[src/rtl/arm_pkg.sv]
// Shared definitions for the pipeline stages.
//   mem_state_t : MEM-stage access FSM state (IDLE, BUSY, DONE)
//   WORD_W      : datapath word width
//   REG_ADDR_W  : register-file address width
//   sat_inc     : saturating 32-bit increment used by the statistics counters
package arm_pkg;

    localparam int unsigned WORD_W     = 32;
    localparam int unsigned REG_ADDR_W = 4;

    typedef enum logic [1:0] {
        IDLE = 2'd0,
        BUSY = 2'd1,
        DONE = 2'd2
    } mem_state_t;

    function automatic logic [WORD_W-1:0] sat_inc(input logic [WORD_W-1:0] v);
        return (v == '1) ? v : v + 1'b1;
    endfunction

endpackage

[src/rtl/mem_wb_reg.sv]
// MEM/WB pipeline register with bubble-on-freeze.
//   clk, rst         : clock, asynchronous active-high reset (all fields clear)
//   freeze           : MEM stage is stalled; load a bubble (WB_EN/MEM_R_EN = 0,
//                      other fields hold)
//   ld_en            : a load completes this cycle; capture mem_result_d
//   *_d              : next values from the MEM stage
//   *_q              : registered MEM/WB fields feeding the WB stage
module mem_wb_reg
    import arm_pkg::*;
(
    input  logic                  clk,
    input  logic                  rst,
    input  logic                  freeze,
    input  logic                  ld_en,
    input  logic                  wb_en_d,
    input  logic                  mem_r_en_d,
    input  logic [WORD_W-1:0]     alu_result_d,
    input  logic [WORD_W-1:0]     mem_result_d,
    input  logic [REG_ADDR_W-1:0] dest_d,
    output logic                  wb_en_q,
    output logic                  mem_r_en_q,
    output logic [WORD_W-1:0]     alu_result_q,
    output logic [WORD_W-1:0]     mem_result_q,
    output logic [REG_ADDR_W-1:0] dest_q
);

    always_ff @(posedge clk or posedge rst) begin
        if (rst) begin
            wb_en_q      <= 1'b0;
            mem_r_en_q   <= 1'b0;
            alu_result_q <= '0;
            mem_result_q <= '0;
            dest_q       <= '0;
        end else if (freeze) begin
            // Bubble: the held EXE instruction must not write back twice.
            wb_en_q    <= 1'b0;
            mem_r_en_q <= 1'b0;
        end else begin
            wb_en_q      <= wb_en_d;
            mem_r_en_q   <= mem_r_en_d;
            alu_result_q <= alu_result_d;
            dest_q       <= dest_d;
            if (ld_en) begin
                mem_result_q <= mem_result_d;
            end
        end
    end

endmodule

[src/rtl/mem_stage_sram.sv]
// MEM pipeline stage with a fixed-latency word-addressed data memory.
//   clk, rst       : clock, asynchronous active-high reset
//   WB_EN_IN       : writeback enable from the EXE register
//   MEM_R_EN_IN    : load request (wins over a simultaneous store)
//   MEM_W_EN_IN    : store request
//   ALU_result_IN  : byte address for loads/stores, passthrough otherwise
//   ST_val_IN      : store data
//   Dest_IN        : destination register
//   freeze         : combinational stall for IF/ID/EXE registers
//   WB_EN, MEM_R_EN, ALU_result, MEM_result, Dest : MEM/WB register outputs
// Optional build macro MEM_STAT_EN adds saturating counters rd_count,
// wr_count and stall_count.
module mem_stage_sram
    import arm_pkg::*;
#(
    parameter int unsigned DEPTH       = 64,
    parameter int unsigned BASE_ADDR   = 1024,
    parameter int unsigned WAIT_CYCLES = 4
) (
    input  logic                  clk,
    input  logic                  rst,
    input  logic                  WB_EN_IN,
    input  logic                  MEM_R_EN_IN,
    input  logic                  MEM_W_EN_IN,
    input  logic [WORD_W-1:0]     ALU_result_IN,
    input  logic [WORD_W-1:0]     ST_val_IN,
    input  logic [REG_ADDR_W-1:0] Dest_IN,
    output logic                  freeze,
    output logic                  WB_EN,
    output logic                  MEM_R_EN,
    output logic [WORD_W-1:0]     ALU_result,
    output logic [WORD_W-1:0]     MEM_result,
    output logic [REG_ADDR_W-1:0] Dest
`ifdef MEM_STAT_EN
    ,
    output logic [WORD_W-1:0]     rd_count,
    output logic [WORD_W-1:0]     wr_count,
    output logic [WORD_W-1:0]     stall_count
`endif
);

    localparam int unsigned CNT_W = (WAIT_CYCLES > 0) ? WAIT_CYCLES : 1;
    localparam int unsigned IDX_W = (DEPTH > 1) ? $clog2(DEPTH) : 1;
    localparam logic [CNT_W-1:0] CNT_INIT =
        CNT_W'((WAIT_CYCLES > 0) ? WAIT_CYCLES - 1 : 0);

    mem_state_t state, state_nxt;
    logic [CNT_W-1:0] cnt, cnt_nxt;

    logic mem_op;
    logic is_read;
    logic is_write;
    logic complete;

    logic [WORD_W-1:0] offset;
    logic [WORD_W-1:0] word_idx;
    logic [IDX_W-1:0]  idx;
    logic              in_range;
    logic [WORD_W-1:0] rd_data;

    logic [WORD_W-1:0] mem [DEPTH];

    // ---------------------------------------------------------------
    // Request decode and address mapping
    // ---------------------------------------------------------------
    always_comb begin
        mem_op   = MEM_R_EN_IN | MEM_W_EN_IN;
        is_read  = MEM_R_EN_IN;
        is_write = MEM_W_EN_IN & ~MEM_R_EN_IN;

        offset   = ALU_result_IN - WORD_W'(BASE_ADDR);
        word_idx = offset >> 2;
        // The lower bound is checked on the raw address so a wrapped
        // negative offset never aliases into the array.
        in_range = (ALU_result_IN >= WORD_W'(BASE_ADDR)) && (word_idx < DEPTH);
        idx      = word_idx[IDX_W-1:0];
        rd_data  = in_range ? mem[idx] : '0;
    end

    // ---------------------------------------------------------------
    // Access FSM: state register
    // ---------------------------------------------------------------
    always_ff @(posedge clk or posedge rst) begin
        if (rst) begin
            state <= IDLE;
            cnt   <= '0;
        end else begin
            state <= state_nxt;
            cnt   <= cnt_nxt;
        end
    end

    // ---------------------------------------------------------------
    // Access FSM: next state
    // The IDLE cycle counts as the first stall cycle, so BUSY exits one
    // count early (cnt==1) and a single-cycle wait skips BUSY entirely;
    // this keeps the stall at exactly WAIT_CYCLES for every setting.
    // ---------------------------------------------------------------
    always_comb begin
        state_nxt = state;
        cnt_nxt   = cnt;
        unique case (state)
            IDLE: begin
                if (mem_op && (WAIT_CYCLES > 0)) begin
                    if (WAIT_CYCLES == 1) begin
                        state_nxt = DONE;
                    end else begin
                        state_nxt = BUSY;
                        cnt_nxt   = CNT_INIT;
                    end
                end
            end
            BUSY: begin
                if (cnt != '0) begin
                    cnt_nxt = cnt - 1'b1;
                end
                if (cnt <= CNT_W'(1)) begin
                    state_nxt = DONE;
                end
            end
            DONE: begin
                state_nxt = IDLE;
            end
            default: begin
                state_nxt = IDLE;
                cnt_nxt   = '0;
            end
        endcase
    end

    // ---------------------------------------------------------------
    // Access FSM: outputs
    // ---------------------------------------------------------------
    always_comb begin
        complete = (state == DONE) || ((state == IDLE) && (WAIT_CYCLES == 0));
        // rst forces the stall low at once, since the held inputs would
        // otherwise keep it asserted while the FSM sits in reset.
        freeze   = mem_op & ~complete & ~rst;
    end

    // ---------------------------------------------------------------
    // Data memory (contents not reset)
    // ---------------------------------------------------------------
    always_ff @(posedge clk) begin
        if (!rst && complete && is_write && in_range) begin
            mem[idx] <= ST_val_IN;
        end
    end

    // ---------------------------------------------------------------
    // MEM/WB register
    // ---------------------------------------------------------------
    mem_wb_reg u_mem_wb_reg (
        .clk          (clk),
        .rst          (rst),
        .freeze       (freeze),
        .ld_en        (complete & is_read),
        .wb_en_d      (WB_EN_IN),
        .mem_r_en_d   (MEM_R_EN_IN),
        .alu_result_d (ALU_result_IN),
        .mem_result_d (rd_data),
        .dest_d       (Dest_IN),
        .wb_en_q      (WB_EN),
        .mem_r_en_q   (MEM_R_EN),
        .alu_result_q (ALU_result),
        .mem_result_q (MEM_result),
        .dest_q       (Dest)
    );

`ifdef MEM_STAT_EN
    // ---------------------------------------------------------------
    // Saturating access/stall statistics
    // ---------------------------------------------------------------
    always_ff @(posedge clk or posedge rst) begin
        if (rst) begin
            rd_count    <= '0;
            wr_count    <= '0;
            stall_count <= '0;
        end else begin
            if (complete && is_read) begin
                rd_count <= sat_inc(rd_count);
            end
            if (complete && is_write) begin
                wr_count <= sat_inc(wr_count);
            end
            if (freeze) begin
                stall_count <= sat_inc(stall_count);
            end
        end
    end
`endif

endmodule
[config.mk]
export PLATFORM = asap7
export DESIGN_NAME = mem_stage_sram
export DESIGN_NICKNAME = d
export VERILOG_FILES = /design/src/rtl/arm_pkg.sv /design/src/rtl/mem_wb_reg.sv /design/src/rtl/mem_stage_sram.sv
export SDC_FILE = /design/constraint.sdc
export NUM_CORES = 2
export LEC_CHECK = 0
export ABC_CLOCK_PERIOD_IN_PS = 276
export BUFFER_PORTS_ARGS = -buffer_cell BUFx3_ASAP7_75t_R
export CAP_MARGIN = 20
export CORE_ASPECT_RATIO = 0.6
export CORE_MARGIN = 1
export CORE_UTILIZATION = 58
export CORNER = BC
export CTS_BUF_LIST = BUFx8_ASAP7_75t_R
export DETAILED_ROUTE_END_ITERATION = 8
export PLACE_DENSITY = 0.82
export SLEW_MARGIN = 30
export SYNTH_ARGS = -nofsm -noshare
export SYNTH_HDL_FRONTEND = slang
export SYNTH_SLANG_ARGS = --single-unit
[constraint.sdc]
# times in ps, capacitances in fF
create_clock -name clk -period 276 [get_ports clk]
set_input_delay 27.6 -clock clk [delete_from_list [all_inputs] [get_ports clk]]
set_output_delay 27.6 -clock clk [all_outputs]
set_load 2 [all_outputs]
==> metrics <==
post-synthesis instance area roughly 1400 sq um; placeable core region about 2400 sq um; FILL cells about 10k; Final Slew Violations 0; final setup vio count 850; M2 capacity usage during global routing 0.4446; WP data arrival approximately 380 ps; Synth cell types 43; largest net degree at the start of global routing 66; Mapped Avg Cell Area around 0.14 sq um; Final Hold Slack ~6.3 ps; endpoint type of the worst setup path register; HP Class in -> reg; area fraction of the dominant cell type after synthesis 0.4217; fraction of final layout cells sized beyond drive strength 1 0.4561; Top delay family on crit path simple AND/OR/NAND/NOR gates; hold endpoint mem[12][0]$_DFFE_PP_; Wirelength per Cell ~4.0 um; smallest setup slack after layout -18.49 ps; critical register-to-register path startpoint state[0]$_DFFE_PP0P_; reg-to-reg critical path endpoint mem[28][5]$_DFFE_PP_; failing checks setup timing; Final Hold Violating Endpoints 0; worst reg-to-reg path cell count 10; Global Route M4 Usage 0.1391; Clock Skew 8.358 ps; Least-Margin Pin Slew around 220 ps; routed wl M4 between 10 and 15 mm; outcome finished, violations left; Buffers on Ports ~140; largest cells by area after synthesis DFFHQNx1_ASAP7_75t_R (42%), OA21x2_ASAP7_75t_R (15%), NAND2x1_ASAP7_75t_R (14%); I/O pin count between 100 and 150; number of detailed-routing iterations run before antenna repair 6; sequence of cells on the critical path BUFx2 > BUFx2 > BUFx2 > BUFx3 > OR4x1 > OR5x1 > OR4x1 > OR4x1 > BUFx6f > BUFx3 > OR3x2 > BUFx6f > BUFx6f > NAND2x1 > OA21x2; number of clock buffers inserted by TritonCTS around 220; Worst-path clk slew between 10 and 15 ps; utilization after layout 0.6488; Cell Count, Final, Fillers Out approximately 12k; Critical Path Fanout Max 30; final period utilization 1.067; internal reg-to-reg setup slack -13 ps; placed cell count 10.91k; fraction of the yosys area taken by sequential cells 0.4420; worst-case vdd ir drop ~8.3 mV; M2 WL ~13 mm; worst hold path cell count 5; Reg area ~630 sq um; overall via count from detail_route between 100k and 150k; GRT busiest layer M2; worst-case clock buffer depth 4; CP bufs+invs 8; number of sinks driven by the clock tree about 2.1k; die height between 40 and 50 um; Yosys Warn Count 1; critical-path cell with the highest stage delay OR5x1_ASAP7_75t_R; Die W between 60 and 70 um; GPL Wtd Cong a little under 0.7; Layout area overhead 11.13%; overall routed net length about 47 mm; Root Buffer Master BUFx8_ASAP7_75t_R; worst setup path class in -> reg; Layout Nets about 11k; RSZ-0062 raised after global routing yes; Post-route DRC 0; first-pass GRT wire length between 60 and 70 mm; residual overflow from global routing 0; vias in the first global route between 90k and 100k; half-perimeter wire length after placement between 30 and 40 mm; M3 usage 0.3624; achievable clock frequency 3396 MHz; number of instances in the synthesized netlist between 10k and 15k; TritonCTS clock tree done; number of nets with antenna violations after routing 0; relative max-transition margin 0.3092; leakage power approximately 1.2 uW; Pwr Total between 20000 and 25000 uW; maximum cell stage delay along the critical path between 40 and 50 ps; via count normalized by instance count 9.481; min cycle time layout 294.5 ps; full die area 2650 sq um; Worst Path Required 365 ps; Std-Cell Rows 141; ant diodes 0; power density of the placed cells approximately 15000 nW/um^2; area of the multi-input gates about 690 sq um; WL M3 approximately 20 mm; Max-Cap Viols 0; Total GRT Usage 0.2014; Initial Util 0.5838; violation count after the first detailed-routing iteration a little over 3k; library cell with the largest summed area after synthesis DFFHQNx1_ASAP7_75t_R; Critical Path Source Type input pin; clock network latency to the later pin of the worst-skew pair just over 100 ps; synthesis-stage register bit count approximately 2.1k; worst hold start ST_val_IN[0]; CTS H-tree depth 4
-- synth_stat cells, drive strengths merged --
master,n
NOR2,103
BUF,1093
AOI221,6
OR2,74
AO32,49
AO31,18
NOR3,2
OAI21,66
AO22,17
XNOR2,1
OR3,247
AOI211,8
NAND3,2
NAND2,2343
AO211,8
OA33,23
OR5,5
AND5,4
TIEHI,1
AO221,47
AO33,29
OA31,4
AOI21,22
OAI22,190
AO21,343
AND4,47
DFFASRHQN,76
OA222,72
XOR2,1
AND2,272
OA21,2124
OR4,177
AOI22,14
INV,273
DFFHQN,2048
OA221,3
OA22,213
AO222,24
OA211,189
AND3,30
-- layer usage --
metal	vias to the layer above	share of wire
M1	36878	-
M2	58928	0.28
M3	13528	0.42
M4	1911	0.25
M5	206	0.043
M6	14	0.0059
M7	-	0.00087
-- where the power goes --
group / total, uW / internal [uW] / leakage (uW) / switching (uW)
registers: 11800 / 11700 / 0.261 / 117
clock network: 8710 / 4430 / 0.0429 / 4270
logic: 2800 / 1240 / 0.899 / 1560
total: 23300 / 17400 / 1.20 / 5950
-- sequential cells by signal, indices dropped and copies added (netlist names) --
signal                     flops
mem                         2048
u_mem_wb_reg.alu_result_q     32
u_mem_wb_reg.mem_result_q     32
cnt                            4
u_mem_wb_reg.dest_q            4
state                          2
u_mem_wb_reg.mem_r_en_q        1
u_mem_wb_reg.wb_en_q           1
-- how the worst max path moves through the flow --
| stage | from | end | slack (ps) | cells after the start |
|---|---|---|---|---|
| after global routing | state[0]$_DFFE_PP0P_ | mem[63][21]$_DFFE_PP_ | -17 | 9 |
| after CTS | state[0]$_DFFE_PP0P_ | mem[37][23]$_DFFE_PP_ | -2 | 9 |
| after floorplan | ALU_result_IN[18] | mem[12][20]$_DFFE_PP_ | -3 | 11 |
| after global placement | ALU_result_IN[18] | mem[37][15]$_DFFE_PP_ | -59 | 10 |
| after detailed placement | ALU_result_IN[18] | mem[37][14]$_DFFE_PP_ | -64 | 10 |
| final | ALU_result_IN[11] | mem[45][30]$_DFFE_PP_ | -18 | 15 |
-- cell usage in the layout, fill, tap and decap left out, types with 41 or more instances in the layout --
| cell type | n |
|---|---|
| AND2x2_ASAP7_75t_R | 271 |
| AND4x1_ASAP7_75t_R | 47 |
| AO21x1_ASAP7_75t_R | 343 |
| AO221x1_ASAP7_75t_R | 47 |
| AO32x1_ASAP7_75t_R | 49 |
| BUFx12f_ASAP7_75t_R | 41 |
| BUFx2_ASAP7_75t_R | 392 |
| BUFx3_ASAP7_75t_R | 745 |
| BUFx6f_ASAP7_75t_R | 493 |
| BUFx8_ASAP7_75t_R | 267 |
| DFFASRHQNx1_ASAP7_75t_R | 76 |
| DFFHQNx1_ASAP7_75t_R | 2048 |
| INVx1_ASAP7_75t_R | 348 |
| NAND2x1_ASAP7_75t_R | 2304 |
| NOR2x1_ASAP7_75t_R | 103 |
| OA211x2_ASAP7_75t_R | 189 |
| OA21x2_ASAP7_75t_R | 2124 |
| OA222x2_ASAP7_75t_R | 72 |
| OA22x2_ASAP7_75t_R | 213 |
| OAI21x1_ASAP7_75t_R | 66 |
| OAI22x1_ASAP7_75t_R | 190 |
| OR2x2_ASAP7_75t_R | 74 |
| OR3x1_ASAP7_75t_R | 181 |
| OR3x2_ASAP7_75t_R | 65 |
| OR4x1_ASAP7_75t_R | 177 |
| TIEHIx1_ASAP7_75t_R | 76 |
-- what timing repair did --
| action | 4_1_cts | 5_1_grt |
|---|---|---|
| endpoints found under the setup margin | 169 | 887 |
| endpoints found under the hold margin | 2113 | 44 |
| hold buffers | 387 | 3 |
| resized for setup | 33 | 109 |
| pin swaps | 15 | 24 |
| setup buffers | 17 | 49 |
| cloned | 4 | 20 |
-- through the flow --
stage | TNS, ps | cell area, sq um | setup WS (ps)
6_report | -4066 | 1574 | -18.49
5_1_grt | -3220 | 1574 | -16.67
4_1_cts | -17.82 | 1559 | -2.068
3_5_place_dp | -92600 | 1475 | -63.69
3_3_place_gp | -86633 | 1475 | -59.38
2_1_floorplan | -946.6 | 1426 | -2.634
-- worst reg2reg max path, delay by kind of cell (launching register included) --
family / cells / stage delay (ps)
AO/OA/AOI/OAI: 1 / 17
AND/OR/NAND/NOR: 4 / 104
buffers and inverters: 5 / 109
flip-flops: 1 / 46
-- cell type report --
class	instances	share of cell area
Tie cell	76	0.002112
Clock inverter	104	0.003557
Multi-Input combinational cell	6778	0.4360
Clock buffer	266	0.02957
Tap cell	425	0.007874
Inverter	273	0.007670
Timing Repair Buffer	1711	0.1155
Sequential cell	2124	0.3977
-- logic make-up after synthesis --
group / Yosys count / synth area share
and+or+nand+nor: 3306 / 0.2069
AOI/OAI and AO/OA: 3469 / 0.2749
xor gates and xnor gates: 2 / 0.0002265
buffers and inverters: 1366 / 0.07594
DFF: 2124 / 0.4420
other: 1 / 0.00003088
(Power assumes the default switching activity.)
